<file path="config.mk">
export PLATFORM = asap7
export DESIGN_NAME = uart_core
export DESIGN_NICKNAME = d
export VERILOG_FILES = /design/src/rtl/uart_core.sv
export SDC_FILE = /design/constraint.sdc
export NUM_CORES = 1
export LEC_CHECK = 0
export ABC_AREA = 1
export BUFFER_PORTS_ARGS = -buffer_cell BUFx2_ASAP7_75t_R
export CAP_MARGIN = 20
export CORE_AREA = 1 1 26.9 16.8
export CORNER = TC
export CTS_CLUSTER_SIZE = 40
export DETAILED_ROUTE_END_ITERATION = 8
export DIE_AREA = 0 0 27.9 17.8
export PLACE_DENSITY = 0.68
export SETUP_SLACK_MARGIN = 40.0
export SLEW_MARGIN = 0
export SYNTH_ARGS = -nofsm -noshare
export SYNTH_HDL_FRONTEND = slang
export SYNTH_SLANG_ARGS = --single-unit
</file>
<file path="constraint.sdc">
# times in ps, capacitances in fF
create_clock -name clk -period 470 [get_ports clk]
set_input_delay 94 -clock clk [delete_from_list [all_inputs] [get_ports clk]]
set_output_delay 94 -clock clk [all_outputs]
set_load 1 [all_outputs]
</file>
<file path="src/rtl/uart_core.sv">
// rtl/uart_core.sv - parametrised full-duplex UART with TX/RX FIFOs, loopback and error pulses
module uart_core #(
    parameter int CLOCK_FREQ = 50000000,
    parameter int BAUD_RATE  = 9600,
    parameter int DATA_BITS  = 8,
    parameter int PARITY     = 0,
    parameter int STOP_BITS  = 1,
    parameter int FIFO_DEPTH = 8
) (
    input  logic                 clk,
    input  logic                 rst,
    input  logic [DATA_BITS-1:0] tx_data,
    input  logic                 tx_valid,
    output logic                 tx_ready,
    output logic [DATA_BITS-1:0] rx_data,
    output logic                 rx_valid,
    input  logic                 rx_ready,
    input  logic                 rx,
    output logic                 tx,
    input  logic                 loopback,
    output logic                 parity_err,
    output logic                 frame_err,
    output logic                 overrun,
    output logic                 busy
);

    localparam int CPB     = CLOCK_FREQ / BAUD_RATE;
    localparam int HALF    = CPB / 2;
    localparam int CW      = $clog2(CPB);
    localparam int AW      = $clog2(FIFO_DEPTH);
    localparam bit HAS_PAR = (PARITY != 0);

    typedef enum logic [2:0] {S_IDLE, S_START, S_DATA, S_PARITY, S_STOP} state_t;

    function automatic logic par_of(input logic [DATA_BITS-1:0] d);
        return (PARITY == 1) ? ~(^d) : (^d);
    endfunction

    // ---------------- TX FIFO ----------------
    logic [DATA_BITS-1:0] txf_mem [FIFO_DEPTH];
    logic [AW:0]          txf_wr_q, txf_rd_q;
    logic                 txf_empty, txf_full, tx_push, tx_load;
    logic [DATA_BITS-1:0] txf_head;

    assign txf_empty = (txf_wr_q == txf_rd_q);
    assign txf_full  = (txf_wr_q[AW] != txf_rd_q[AW]) && (txf_wr_q[AW-1:0] == txf_rd_q[AW-1:0]);
    assign tx_push   = tx_valid && !txf_full;
    assign txf_head  = txf_mem[txf_rd_q[AW-1:0]];
    assign tx_ready  = !txf_full;

    always_ff @(posedge clk or negedge rst) begin
        if (!rst) begin
            txf_wr_q <= '0;
            txf_rd_q <= '0;
        end else begin
            if (tx_push) txf_wr_q <= txf_wr_q + 1'b1;
            if (tx_load) txf_rd_q <= txf_rd_q + 1'b1;
        end
    end

    always_ff @(posedge clk) begin
        if (tx_push) txf_mem[txf_wr_q[AW-1:0]] <= tx_data;
    end

    // ---------------- TX FSM ----------------
    state_t               tx_state_q, tx_state_d;
    logic [CW-1:0]        tx_cnt_q, tx_cnt_d;
    logic [3:0]           tx_bit_q, tx_bit_d;
    logic [DATA_BITS-1:0] tx_sh_q, tx_sh_d;
    logic                 tx_par_q, tx_par_d;
    logic                 tx_q, tx_d;
    logic                 tx_bit_end;

    always_ff @(posedge clk or negedge rst) begin
        if (!rst) begin
            tx_state_q <= S_IDLE;
            tx_cnt_q   <= '0;
            tx_bit_q   <= '0;
            tx_sh_q    <= '0;
            tx_par_q   <= 1'b0;
            tx_q       <= 1'b1;
        end else begin
            tx_state_q <= tx_state_d;
            tx_cnt_q   <= tx_cnt_d;
            tx_bit_q   <= tx_bit_d;
            tx_sh_q    <= tx_sh_d;
            tx_par_q   <= tx_par_d;
            tx_q       <= tx_d;
        end
    end

    always_comb begin
        tx_state_d = tx_state_q;
        tx_cnt_d   = tx_cnt_q;
        tx_bit_d   = tx_bit_q;
        tx_sh_d    = tx_sh_q;
        tx_par_d   = tx_par_q;
        tx_d       = tx_q;
        tx_load    = 1'b0;
        tx_bit_end = (tx_cnt_q == CW'(CPB - 1));
        if (tx_state_q != S_IDLE) tx_cnt_d = tx_bit_end ? '0 : tx_cnt_q + CW'(1);
        case (tx_state_q)
            S_IDLE: tx_load = !txf_empty;
            S_START: if (tx_bit_end) begin
                tx_d       = tx_sh_q[0];
                tx_bit_d   = '0;
                tx_state_d = S_DATA;
            end
            S_DATA: if (tx_bit_end) begin
                if (tx_bit_q == 4'(DATA_BITS - 1)) begin
                    tx_bit_d = '0;
                    if (HAS_PAR) begin
                        tx_d       = tx_par_q;
                        tx_state_d = S_PARITY;
                    end else begin
                        tx_d       = 1'b1;
                        tx_state_d = S_STOP;
                    end
                end else begin
                    tx_sh_d  = tx_sh_q >> 1;
                    tx_d     = tx_sh_q[1];
                    tx_bit_d = tx_bit_q + 4'd1;
                end
            end
            S_PARITY: if (tx_bit_end) begin
                tx_d       = 1'b1;
                tx_bit_d   = '0;
                tx_state_d = S_STOP;
            end
            S_STOP: if (tx_bit_end) begin
                if (tx_bit_q == 4'(STOP_BITS - 1)) begin
                    if (!txf_empty) tx_load = 1'b1;
                    else            tx_state_d = S_IDLE;
                end else begin
                    tx_bit_d = tx_bit_q + 4'd1;
                end
            end
            default: tx_state_d = S_IDLE;
        endcase
        // Loading from IDLE or straight out of STOP keeps frames gapless.
        if (tx_load) begin
            tx_sh_d    = txf_head;
            tx_par_d   = par_of(txf_head);
            tx_d       = 1'b0;
            tx_cnt_d   = '0;
            tx_state_d = S_START;
        end
    end

    assign tx   = tx_q;
    assign busy = (tx_state_q != S_IDLE) || !txf_empty;

    // ---------------- RX input path ----------------
    logic sync1_q, sync2_q, line_q, line;

    assign line = loopback ? tx_q : sync2_q;

    always_ff @(posedge clk or negedge rst) begin
        if (!rst) begin
            sync1_q <= 1'b1;
            sync2_q <= 1'b1;
            line_q  <= 1'b1;
        end else begin
            sync1_q <= rx;
            sync2_q <= sync1_q;
            line_q  <= line;
        end
    end

    // ---------------- RX FSM ----------------
    state_t               rx_state_q, rx_state_d;
    logic [CW-1:0]        rx_cnt_q, rx_cnt_d;
    logic [3:0]           rx_bit_q, rx_bit_d;
    logic [DATA_BITS-1:0] rx_sh_q, rx_sh_d;
    logic                 rx_par_q, rx_par_d;
    logic                 rx_done, rx_par_bad, rx_push, rx_pop;
    logic                 parity_err_q, frame_err_q, overrun_q;
    logic                 parity_err_d, frame_err_d, overrun_d;
    logic                 rxf_full;

    always_ff @(posedge clk or negedge rst) begin
        if (!rst) begin
            rx_state_q   <= S_IDLE;
            rx_cnt_q     <= '0;
            rx_bit_q     <= '0;
            rx_sh_q      <= '0;
            rx_par_q     <= 1'b0;
            parity_err_q <= 1'b0;
            frame_err_q  <= 1'b0;
            overrun_q    <= 1'b0;
        end else begin
            rx_state_q   <= rx_state_d;
            rx_cnt_q     <= rx_cnt_d;
            rx_bit_q     <= rx_bit_d;
            rx_sh_q      <= rx_sh_d;
            rx_par_q     <= rx_par_d;
            parity_err_q <= parity_err_d;
            frame_err_q  <= frame_err_d;
            overrun_q    <= overrun_d;
        end
    end

    always_comb begin
        rx_state_d = rx_state_q;
        rx_cnt_d   = rx_cnt_q;
        rx_bit_d   = rx_bit_q;
        rx_sh_d    = rx_sh_q;
        rx_par_d   = rx_par_q;
        rx_done    = 1'b0;
        case (rx_state_q)
            S_IDLE: if (line_q && !line) begin
                rx_cnt_d   = CW'(1);
                rx_state_d = S_START;
            end
            S_START: if (rx_cnt_q == CW'(HALF)) begin
                rx_cnt_d   = '0;
                rx_bit_d   = '0;
                rx_state_d = line ? S_IDLE : S_DATA;
            end else begin
                rx_cnt_d = rx_cnt_q + CW'(1);
            end
            default: if (rx_cnt_q == CW'(CPB - 1)) begin
                rx_cnt_d = '0;
                if (rx_state_q == S_DATA) begin
                    rx_sh_d = {line, rx_sh_q[DATA_BITS-1:1]};
                    if (rx_bit_q == 4'(DATA_BITS - 1)) rx_state_d = HAS_PAR ? S_PARITY : S_STOP;
                    else                               rx_bit_d   = rx_bit_q + 4'd1;
                end else if (rx_state_q == S_PARITY) begin
                    rx_par_d   = line;
                    rx_state_d = S_STOP;
                end else begin
                    // Only the first stop bit is checked; any further stop bits look like idle.
                    rx_done    = 1'b1;
                    rx_state_d = S_IDLE;
                end
            end else begin
                rx_cnt_d = rx_cnt_q + CW'(1);
            end
        endcase
        rx_par_bad   = HAS_PAR && (rx_par_q != par_of(rx_sh_q));
        frame_err_d  = rx_done && !line;
        parity_err_d = rx_done && line && rx_par_bad;
        overrun_d    = rx_done && line && !rx_par_bad && rxf_full && !rx_pop;
        rx_push      = rx_done && line && !rx_par_bad && (!rxf_full || rx_pop);
    end

    assign parity_err = parity_err_q;
    assign frame_err  = frame_err_q;
    assign overrun    = overrun_q;

    // ---------------- RX FIFO ----------------
    logic [DATA_BITS-1:0] rxf_mem [FIFO_DEPTH];
    logic [AW:0]          rxf_wr_q, rxf_rd_q, rxf_wr_d, rxf_rd_d;
    logic [DATA_BITS-1:0] rx_data_q, rx_data_d;

    assign rx_valid = (rxf_wr_q != rxf_rd_q);
    assign rxf_full = (rxf_wr_q[AW] != rxf_rd_q[AW]) && (rxf_wr_q[AW-1:0] == rxf_rd_q[AW-1:0]);
    assign rx_pop   = rx_valid && rx_ready;
    assign rx_data  = rx_data_q;

    // rx_data is a register holding the head as it will be after this edge.
    always_comb begin
        rxf_rd_d  = rx_pop  ? rxf_rd_q + 1'b1 : rxf_rd_q;
        rxf_wr_d  = rx_push ? rxf_wr_q + 1'b1 : rxf_wr_q;
        rx_data_d = rx_data_q;
        if (rxf_rd_d != rxf_wr_q) rx_data_d = rxf_mem[rxf_rd_d[AW-1:0]];
        else if (rx_push)         rx_data_d = rx_sh_q;
    end

    always_ff @(posedge clk or negedge rst) begin
        if (!rst) begin
            rxf_wr_q  <= '0;
            rxf_rd_q  <= '0;
            rx_data_q <= '0;
        end else begin
            rxf_wr_q  <= rxf_wr_d;
            rxf_rd_q  <= rxf_rd_d;
            rx_data_q <= rx_data_d;
        end
    end

    always_ff @(posedge clk) begin
        if (rx_push) rxf_mem[rxf_wr_q[AW-1:0]] <= rx_sh_q;
    end

endmodule

</file>
# [After elaboration in Yosys (flattened, before gate mapping)]
# Memory sizes are Yosys's and may differ from the RTL's.
# Cells that the tools add are included.
[classes] addsub=8 n_eq_ne=36 n_mux=61 bitwise_logic=2 reduce_logical=39
[op_table] cell="13-bit 2-to-1 mux" count=6
[op_table] cell="8-bit 2-to-1 mux" count=6
[op_table] cell="3-bit 2-to-1 mux" count=14
[op_table] cell="4-bit 2-to-1 mux" count=10
[op_table] cell="13-bit by 1-bit adder with 13-bit output (second input constant)" count=2
[op_table] cell="13-bit == test (second input constant)" count=2
[op_table] cell="13-bit case mux with 2 select lines" count=1
[op_table] cell="4-bit by 1-bit adder with 4-bit output (second input constant)" count=6
[op_table] cell="3-bit inequality test (second input constant)" count=7
[op_table] cell="1-bit 2-to-1 mux" count=17
[op_table] cell="3-bit case mux with 5 select lines" count=1
[op_table] cell="2-bit inequality test (second input constant)" count=7
[op_table] cell="13-bit by 12-bit == test with 1-bit output (second input constant)" count=1
[op_table] cell="3-bit by 2-bit == test with 1-bit output (second input constant)" count=4
[op_table] cell="4-bit case mux with 3 select lines" count=1
[op_table] cell="2-bit nonzero test" count=6
[op_table] cell="1-bit logical AND" count=10
[op_table] cell="5-bit AND reduction" count=2
[op_table] cell="3-bit nonzero test" count=3
[op_table] cell="4-bit by 3-bit == test with 1-bit output (second input constant)" count=2
[op_table] cell="4-bit inequality test" count=2
[op_table] cell="4-bit case mux with 2 select lines" count=1
[op_table] cell="4-bit AND reduction" count=2
[op_table] cell="8-bit AND reduction" count=1
[op_table] cell="other kinds (19)" count=32
[word_totals] regBits=86 ramBits=128 in_bits=14 mem_count=2
[mem_list] memory="rxf_mem" words=8 word_bits=8 rd=1 rd_clocked_by_memory_dff=0 write_ports=1 line="252" source="logic [DATA_BITS-1:0] rxf_mem [FIFO_DEPTH];"
[mem_list] memory="txf_mem" words=8 word_bits=8 rd=1 rd_clocked_by_memory_dff=0 write_ports=1 line="40" source="logic [DATA_BITS-1:0] txf_mem [FIFO_DEPTH];"

# [Longest topological paths before layout]
# Gate-level depths: netlist (run 1).
[depth] depth_word=9 depth_mapped=13 ltp_nobuf=11

# [Worst setup path after synthesis (run 1)]
# OpenSTA, ideal clock, no wires.
[synth_timing] kind="flip-flop to flip-flop" startpoint="reg rx_cnt_q[0]" endpoint="reg rx_data_q[0] (netlist: rx_data[0])" setup_ps=24.8 arrival_ps=350.1 t_required_ps=445.2 setup_slack_ps=95.1 stages_incl_launch_ff=11 period_less_slack_ps=374.9 cell_sequence="DFFASRHQNx1 > NOR2x1 > AND2x2 > NAND2x1 > OR3x1 > INVx2 > AND4x1 > BUFx2 > BUFx3 > NOR3x1 > AOI21x1"
[synth_via] elab_chain_len=6
[synth_rtl] element="start: declaration" line="172" source="logic [CW-1:0] rx_cnt_q, rx_cnt_d;"
[synth_rtl] element="start signal: assignment" line="193" source="rx_cnt_q <= rx_cnt_d;"
[synth_rtl] element="13-bit == test" line="222" source="default: if (rx_cnt_q == CW'(CPB - 1)) begin"
[synth_rtl] element="1-bit 2-to-1 mux" line="222"
[synth_rtl] element="1-bit 2-to-1 mux" line="210" source="case (rx_state_q)"
[synth_rtl] element="1-bit logical AND (2 in series)" line="244" source="rx_push = rx_done && line && !rx_par_bad && (!rxf_full || rx_pop);"
[synth_rtl] element="2-bit nonzero test (no source line)"
[synth_rtl] element="end signal: assignment" line="278" source="rx_data_q <= rx_data_d;"
[synth_rtl] element="end: declaration" line="254" source="logic [DATA_BITS-1:0] rx_data_q, rx_data_d;"
# No other way between the ends.
# A chain may end at the register's enable or synchronous reset.

# [Worst setup path in the final report (run 1)]
[layout_timing] startpoint="reg rx_cnt_q[0]" endpoint="mem rxf_mem[3][5]"
[layout_via] elab_chain_len=7
[layout_rtl] element="13-bit == test" line="222"
[layout_rtl] element="1-bit 2-to-1 mux" line="222"
[layout_rtl] element="1-bit 2-to-1 mux" line="210"
[layout_rtl] element="1-bit logical AND (2 in series)" line="244"
[layout_rtl] element="1-bit 2-to-1 mux" line="283" source="if (rx_push) rxf_mem[rxf_wr_q[AW-1:0]] <= rx_sh_q;"
[layout_rtl] element="1-bit 2-to-1 mux (implied by the code)" line="283"
[layout_rtl] element="end: declaration" line="252"
# No other way between the ends.

==> results of run 1 <==
## layout by cell type (no fill, tap or decap), types with 2 or more instances in the layout
| cell type | synthesis | final |
|---|---|---|
| AO21x1 | 181 | 181 |
| NOR2x1 | 112 | 111 |
| AOI21x1 | 71 | 71 |
| NOR3x1 | 34 | 34 |
| BUFx3 | 24 | 26 |
| OAI21x1 | 129 | 129 |
| OR4x1 | 5 | 5 |
| INVx2 | 4 | 4 |
| NAND3x1 | 59 | 59 |
| AND3x1 | 37 | 37 |
| NOR2x2 | 2 | 3 |
| BUFx16f | 0 | 10 |
| XNOR2x2 | 7 | 7 |
| AND2x2 | 27 | 27 |
| OR3x1 | 14 | 14 |
| NAND2x2 | 4 | 4 |
| INVx1 | 214 | 214 |
| INVx4 | 0 | 2 |
| DFFHQNx1 | 128 | 128 |
| XOR2x2 | 25 | 25 |
| TIEHIx1 | 1 | 86 |
| NAND2x1 | 137 | 137 |
| BUFx4f | 1 | 2 |
| BUFx2 | 45 | 27 |
| OA21x2 | 13 | 13 |
| INVx3 | 1 | 2 |
| DFFASRHQNx1 | 86 | 86 |
| BUFx8 | 0 | 3 |
| OR2x2 | 2 | 2 |
| BUFx6f | 2 | 4 |
| AND5x1 | 4 | 4 |
| AND4x1 | 12 | 12 |
## report_power, final
part / switching [mW] / total [mW] / leakage, nW / internal, mW
logic: 0.337 / 0.550 / 105 / 0.213
clock network: 0.188 / 0.395 / 7.27 / 0.207
registers: 0.0377 / 0.666 / 41.8 / 0.628
## stage by stage
step | hold WS, ps | cell area (µm²)
2_1_floorplan | 46.6 | 183
3_3_place_gp | 46.8 | 186
3_5_place_dp | 47.5 | 186
4_1_cts | 11.1 | 191
5_1_grt | 7.26 | 191
6_report | 13.6 | 191
## area by class of cell
type	count	area share
Multi-Input combinational cell	883	0.491
Sequential cell	214	0.366
Inverter	219	0.0507
Timing Repair Buffer	56	0.0249
Clock buffer	18	0.0240
Tap cell	146	0.0223
Tie cell	87	0.0199
Clock inverter	3	0.00114
## path summary, 6_finish.rpt
check                                 to  slack, ps  depth (start not counted)
max reg2reg                rxf_mem[3][5]         67                          9
min                              sync1_q         14                          1
min in group asynchronous     rx_data[1]         28                          1
min reg2reg                      sync2_q         46                          1
max                        rxf_mem[3][5]         67                          9
max in group asynchronous  tx_state_q[2]        309                          2
## layer usage
layer  GRT usage  routed length (µm)  part of all wire
M3         0.137                1390              0.40
M6             0                   0                 0
M2         0.254                1700              0.49
M7             0                   0                 0
M5       0.00980                  54             0.016
M4        0.0146                 293             0.085
## flip-flops by register name, summed over array words and instances, names as in the netlist, 8 cells and up
register / cells
rx_data: 8
tx_sh_q: 8
rxf_mem: 64
rx_sh_q: 8
tx_cnt_q: 13
rx_cnt_q: 13
txf_mem: 64
## cells by family (layout without fill, tap and decap cells)
logic type | after synthesis | in the layout | share of synthesized area
flops | 214 | 214 | 0.390
compound gates | 399 | 399 | 0.230
simple gates | 451 | 451 | 0.263
buf+inv | 291 | 296 | 0.0862
xor+xnor | 33 | 33 | 0.0296
other cells | 2 | 87 | 0.000488
## critical path: stages (launching register included)
cell,delay (ps)
DFFASRHQNx1,80
NOR2x1,26
AND2x2,30
NAND2x1,10
OR3x1,40
INVx2,28
AND4x1,47
BUFx3,46
NAND2x1,50
OAI21x1,22
## repair_timing
item | CTS | global route
hold buffers | 0 | 0
setup buffers | 2 | 2
setup endpoints to repair | 1 | 1
gates resized for setup | 2 | 1
==> results.yml, run 1 <==
run_status:
  run_status: "complete, no violations"
sta:
  fin_skew_ps: 7.24
  hold_viol: 0
  slew_headroom: 0.377
  setup_tns_ps: 0
  slew_violations: 0
  fmax_mhz: 2480
  setup_ws_ps: 67.4
  worst_pin_slew_ps: 199
  rsz0062_at_grt: "false"
  min_period_ps: 403
  setup_viol: 0
  min_period_over_period: 0.857
route:
  finalWirelength_um: 3430
  drcViolationCount: 0
  first_pass_iters: 4
  ant_nets: 0
  via_count: 11549
  viasPerCell: 7.10
  drt_iter0_drc: 208
  routedWlPerCell_um: 2.11
cells_and_area:
  area_growth_pct: 6.61
  multi_input_area_um2: 93.8
  final_nets: 1488
  nFillCells: 2032
  post-route-util: 0.472
  final_cell_count_no_fill: 1626
  diodes: 0
  register_area_um2: 69.9
  drive_gt1_frac: 0.111
synthesis:
  synth.distinct_cells: 38
  synthTopCellsByArea: "DFFHQNx1 (21%), DFFASRHQNx1 (18%), AO21x1 (8.8%)"
  ys_seq_area_frac: 0.390
  synth_ff_type: "DFFHQNx1"
  ys_async_sr_fraction: 0.402
  synth_commonest_cells: "INVx1 (214), AO21x1 (181), NAND2x1 (137), OAI21x1 (129), DFFHQNx1 (128)"
  synth-seq-cells: 214
  netlist_instances: 1390
  yosysMostFrequentCell: "INVx1"
  yosys_warnings: 1
  netlist_area_um2: 179
  avgSynthCellArea_um2: 0.129
  yosysTopAreaCellShare: 0.208
  yosysTopAreaCell: "DFFHQNx1"
placement:
  gp_congestion: 0.564
  place_ws_ps: 68.0
  io_buffers: 27
  dp.final_hpwl_um: 2460
  dp_cells: 1601
critical_path:
  cp-end-kind: "register"
  r2r_start: "rx_cnt_q[0]"
  worstSetupStartpoint: "rx_cnt_q[0]"
  worstPathMaxFanout: 19
  worst-setup-path-type: "reg -> reg"
  cp.required_ps: 533
  cp-start-kind: "register"
  worstPathArrival_ps: 465
job:
  cap_violations: 0
global_route:
  grt_pass1_vias: 10103
  grt_pass1_wl_um: 5440
  grt_remaining_overflow: 0
  grt_max_degree: 45
  grt.total_usage: 0.0838
power_and_ir_drop:
  cellLeakagePower_nw: 154
  power_mw: 1.61
  ir_drop_mv: 4.69
  power_density_nw_per_um2: 8430
floorplanning:
  die_area_um2: 497
  die_h_um: 17.8
  core_um2: 405
  fp.dieW_um: 27.9
  start_util: 0.442
  rows: 58
  io_pins: 29
hold_path:
  hold_path.class: "in -> reg"
  hp-start: "rx"
clocking:
  path_clk_slew_ps: 17
  cts.path.max_buffers: 3
  htreeDepth: 1
  cts_tree: "done"
  insertion_delay_ps: 81
  cts-buffers-inserted: 13
  cts_sinks: 214
  clock-root-buffer: "BUFx8"
(Power assumes the default switching activity.)
==> inputs of run 2 (changes only) <==
--- a/config.mk
+++ b/config.mk
@@ -13,8 +13,8 @@
 export CTS_CLUSTER_SIZE = 40
 export DETAILED_ROUTE_END_ITERATION = 8
 export DIE_AREA = 0 0 27.9 17.8
-export PLACE_DENSITY = 0.68
 export SETUP_SLACK_MARGIN = 40.0
+export SKIP_LAST_GASP = 1
 export SLEW_MARGIN = 0
 export SYNTH_ARGS = -nofsm -noshare
 export SYNTH_HDL_FRONTEND = slang
==> run 2 against run 1 <==
  * Worst setup slack got worse by 4.7 ps
  * Clock power increased by 10%
  * Clock skew shrank 0.23 ps
  * Non-clock buffer count is 1 higher
  * Cell count is 0.25% higher
  * Combinational power about the same
  * Via count up 0.68%
  * Register-to-register slack about the same
  * Sequential cell count unchanged
==> results.yml, run 2 (synthesis gave the netlist of run 1 again) <==
power_and_ir_drop:
  power_switching_uw: 580
  seqPwrFrac: 0.405
  ir_drop_mv: 5.82
  p_int_mw: 1.07
  netSwitchingFraction: 0.351
  p_clk_frac: 0.263
  power_density_nw_per_um2: 8610
  power_mw: 1.65
  cellLeakagePower_nw: 155
  combinationalPowerShare: 0.332
route:
  first_pass_iters: 3
  ant_nets: 0
  drcViolationCount: 0
  drt_iter0_drc: 230
  finalWirelength_um: 3510
  routedWlPerCell_um: 2.15
  via_count: 11627
  viasPerCell: 7.13
global_route:
  grt.total_usage: 0.0857
  grt_pass1_wl_um: 5470
  grt_remaining_overflow: 0
  grt_pass1_vias: 9944
  grt_max_degree: 47
critical_path:
  cp.required_ps: 376
  cp-endpoint: "busy"
  slowest_stage: "DFFASRHQNx1"
  cp-end-kind: "output pin"
  reg2reg_depth: 9
  crit_chain: "XNOR2x2 > NAND2x1 > NOR2x1 > NAND2x1 > NOR2x1 > INVx2 > BUFx2"
  r2r_start: "rx_cnt_q[0]"
  ff2ff_setup_slack_ps: 66
  max_stage_delay_ps: 68
  r2r_end: "rxf_mem[3][3]"
  cp-start-kind: "register"
  worstPathMaxFanout: 9
  worst-setup-path-type: "reg -> out"
  worstSetupStartpoint: "txf_wr_q[0]"
  worstPathArrival_ps: 313
clocking:
  hold_buffers: 0
  insertion_delay_ps: 83
  path_clk_slew_ps: 17
  cts_tree: "done"
  cts.path.max_buffers: 3
  cts_resized: 0
  cts-buffers-inserted: 14
  cts_sinks: 214
  htreeDepth: 1
  clock-root-buffer: "BUFx8"
cells_and_area:
  area_growth_pct: 6.94
  final_common_cell: "INVx1"
  diodes: 0
  drive_gt1_frac: 0.113
  final_nets: 1490
  finalInstanceArea_um2: 192
  layout_common_cells: "INVx1 (214), AO21x1 (181), NAND2x1 (137), OAI21x1 (129), DFFHQNx1 (128)"
sta:
  min_period_ps: 407
  whs_ps: 12.5
  rsz0062_at_grt: "false"
  slew_violations: 0
  slew_headroom: 0.296
  min_period_over_period: 0.867
  setup_tns_ps: 0
  fin_skew_ps: 7.01
  hold_viol: 0
  fmax_mhz: 2460
  setup_viol: 0
  worst_pin_slew_ps: 225
floorplanning:
  die_area_um2: 497
  fp.dieW_um: 27.9
  core_um2: 405
  io_pins: 29
  die_h_um: 17.8
  rows: 58
  start_util: 0.442
run_status:
  run_status: "complete, no violations"
placement:
  gp_congestion: 0.564
  dp.final_hpwl_um: 2490
  io_buffers: 27
  dpl_cell_area_um2: 186
hold_path:
  hold_path.class: "in -> reg"
job:
  cap_violations: 0
==> run 2: layout make-up <==
type / count / area, µm²
clock inverters: 4 / 0.467
tie cells: 87 / 3.81
well taps: 146 / 4.26
multi-input cells: 883 / 93.7
flip-flops and latches: 214 / 69.9
fillers: 2126 / 213
repair buffers: 57 / 4.72
clock buffers: 20 / 5.06
inverters: 219 / 9.67
==> run 2: metal layers <==
layer / part of all wire / vias to the layer above / GRT usage / routed length (µm)
M1: - / 4564 / - / -
M2: 0.52 / 6509 / 0.263 / 1810
M3: 0.39 / 514 / 0.134 / 1370
M4: 0.078 / 40 / 0.0193 / 274
M5: 0.014 / 0 / 0.00915 / 50
M6: 0 / 0 / 0 / 0
M7: 0 / - / 0 / 0
==> run 2: worst min-delay path by stage <==
stage	startpoint	end	cells after the start	slack, ps
6_report	rx	sync1_q	1	12
5_1_grt	rx	sync1_q	1	6
4_1_cts	rx	sync1_q	1	8
3_5_place_dp	sync1_q	sync2_q	1	47
3_3_place_gp	sync1_q	sync2_q	1	47
2_1_floorplan	sync1_q	sync2_q	1	47
==> run 2: power by group through the flow <==
| stage | logic [mW] | clock network, mW | registers [mW] |
|---|---|---|---|
| finish | 0.547 | 0.435 | 0.668 |
| global route | 0.576 | 0.459 | 0.671 |
| CTS | 0.545 | 0.442 | 0.670 |
| detailed placement | 0.538 | 0 | 0.687 |
| global placement | 0.536 | 0 | 0.687 |
| floorplan | 0.507 | 0 | 0.679 |
==> run 2: repair_timing <==
action,4_1_cts,5_1_grt
setup buffers,1,1
endpoints found under the setup margin,1,1
hold endpoints to repair,0,0
==> run 2: through the flow <==
stage | worst slack [ps] | instances | util
after CTS | 49.7 | 1629 | 0.473
after global placement | 73.4 | 1604 | 0.459
after detailed placement | 67.9 | 1604 | 0.459
final | 62.7 | 1630 | 0.473
after global routing | 44.9 | 1630 | 0.473
after floorplan | 95.1 | 1475 | -
==> run 2: critical path, delay by kind of cell (launching register included) <==
kind,cells,cell delay [ps]
XOR/XNOR,1,41
buffers and inverters,2,57
flip-flops,1,68
AND/OR/NAND/NOR,4,61
==> inputs of run 3 (changes only) <==
==> constraint.sdc (replaced) <==
# times in ps, capacitances in fF
create_clock -name clk -period 430 [get_ports clk]
set_input_delay 86 -clock clk [delete_from_list [all_inputs] [get_ports clk]]
set_output_delay 86 -clock clk [all_outputs]
set_load 1 [all_outputs]
==> run 3 against run 2 <==
  * Cell count increased by 1.4%
  * Critical path type unchanged
  * Die area unchanged
  * Non-clock buffer count rose by 26
  * Global-route usage about the same
  * Largest cell class unchanged
==> results.yml, run 3 (synthesis gave the netlist of run 1 again) <==
run_status:
  run_status: "complete, no violations"
cells_and_area:
  area_growth_pct: 8.33
  final_nets: 1515
  layout_common_cells: "INVx1 (214), AO21x1 (181), NAND2x1 (137), OAI21x1 (129), DFFHQNx1 (128)"
  post-route-util: 0.479
  finalInstanceArea_um2: 194
  diodes: 0
  nFillCells: 2163
  drive_gt1_frac: 0.127
  final_common_cell: "INVx1"
  final_cell_count_no_fill: 1653
route:
  viasPerCell: 7.08
  via_count: 11708
  wl_m4_um: 292
  drt_iter0_drc: 249
  finalWirelength_um: 3540
  highest_layer: "M5"
  first_pass_iters: 4
  drcViolationCount: 0
  wl_m2_um: 1800
  routed-wl-m3_um: 1400
  routedWlPerCell_um: 2.14
  ant_nets: 0
critical_path:
  r2r_end: "rx_data[6]"
  worstPathArrival_ps: 292
  r2r_start: "rxf_rd_q[2]"
  cp.required_ps: 344
  slowest_stage: "DFFASRHQNx1"
  ff2ff_setup_slack_ps: 52
  cp-end-kind: "output pin"
  cp-start-kind: "register"
  worst-setup-path-type: "reg -> out"
  reg2reg_depth: 9
  crit_chain: "XNOR2x2 > NAND2x1 > NOR2x1 > NAND2x1 > NOR2x1 > INVx3 > BUFx2"
  max_stage_delay_ps: 65
  worstPathMaxFanout: 6
clocking:
  path_clk_slew_ps: 18
  htreeDepth: 1
  cts_tree: "done"
  insertion_delay_ps: 81
  cts_sinks: 214
  cts-buffers-inserted: 13
  hold_buffers: 0
  cts.path.max_buffers: 3
  clock-root-buffer: "BUFx8"
sta:
  slew_violations: 0
  setup_tns_ps: 0
  fin_skew_ps: 7.26
  min_period_ps: 378
  rsz0062_at_grt: "true"
  worst_pin_slew_ps: 206
  slew_headroom: 0.356
  hold_viol: 0
  fmax_mhz: 2640
  setup_viol: 0
  min_period_over_period: 0.880
job:
  cap_violations: 0
floorplanning:
  rows: 58
  die_h_um: 17.8
  io_pins: 29
  die_area_um2: 497
  start_util: 0.442
  core_um2: 405
  fp.dieW_um: 27.9
power_and_ir_drop:
  power_mw: 1.81
  power_density_nw_per_um2: 9320
  cellLeakagePower_nw: 160
  ir_drop_mv: 4.69
global_route:
  grt_pass1_vias: 9767
  grt_pass1_wl_um: 5460
  grt_max_degree: 38
  grt_remaining_overflow: 0
  grt.total_usage: 0.0855
placement:
  dp_cells: 1607
  io_buffers: 27
  dp.final_hpwl_um: 2560
  gp_congestion: 0.589
  dpl_cell_area_um2: 187
hold_path:
  min_path_cells: 1
  hold_path.class: "in -> reg"
  hp-start: "rx"
  holdPathEnd: "sync1_q"
[run 3: final cells by class]
type / count / area (µm²) / area share
Clock buffer: 19 / 4.62 / 0.0238
Tap cell: 146 / 4.26 / 0.0219
Timing Repair Buffer: 83 / 7.89 / 0.0406
Inverter: 219 / 9.70 / 0.0499
Tie cell: 87 / 3.81 / 0.0196
Clock inverter: 2 / 0.190 / 0.000976
Multi-Input combinational cell: 883 / 93.8 / 0.483
Sequential cell: 214 / 69.9 / 0.360
[run 3: metal layers]
layer / global-route usage / vias up
M1: - / 4613
M2: 0.265 / 6529
M3: 0.133 / 519
M4: 0.0178 / 47
M5: 0.00932 / 0
M6: 0 / 0
M7: 0 / -
[run 3: repair_timing]
item / CTS / global route
pin swaps: 2 / 1
gates resized for setup: 1 / 6
setup buffers: 8 / 17
endpoints found under the setup margin: 5 / 49
[run 3: power breakdown]
group          switching, mW  internal (mW)
Combinational          0.379          0.270
Clock                  0.209          0.225
Sequential            0.0391          0.687
Total                  0.627           1.18
[run 3: worst max path at each step]
stage,startpoint,endpoint,slack (ps)
final,txf_rd_q[1],busy,52
after global routing,txf_rd_q[0],busy,39
after CTS,txf_wr_q[2],busy,37
after detailed placement,rxf_wr_q[3],rx_data[1],36
after global placement,rxf_wr_q[3],rx_data[1],40
after floorplan,rx_cnt_q[0],rx_data[0],55
[run 3: critical path: cells and delay by family (launching register included)]
family	cells	cell delay, ps
flops	1	65
simple gates	4	66
xor+xnor	1	41
buf+inv	2	39
[run 3: metrics by stage]
step | setup WS, ps | hold WS (ps)
floorplan | 55.1 | 46.6
global placement | 40.2 | 46.9
detailed placement | 36.1 | 47.0
CTS | 37.4 | 2.94
global route | 39.3 | 1.08
finish | 51.7 | 5.96
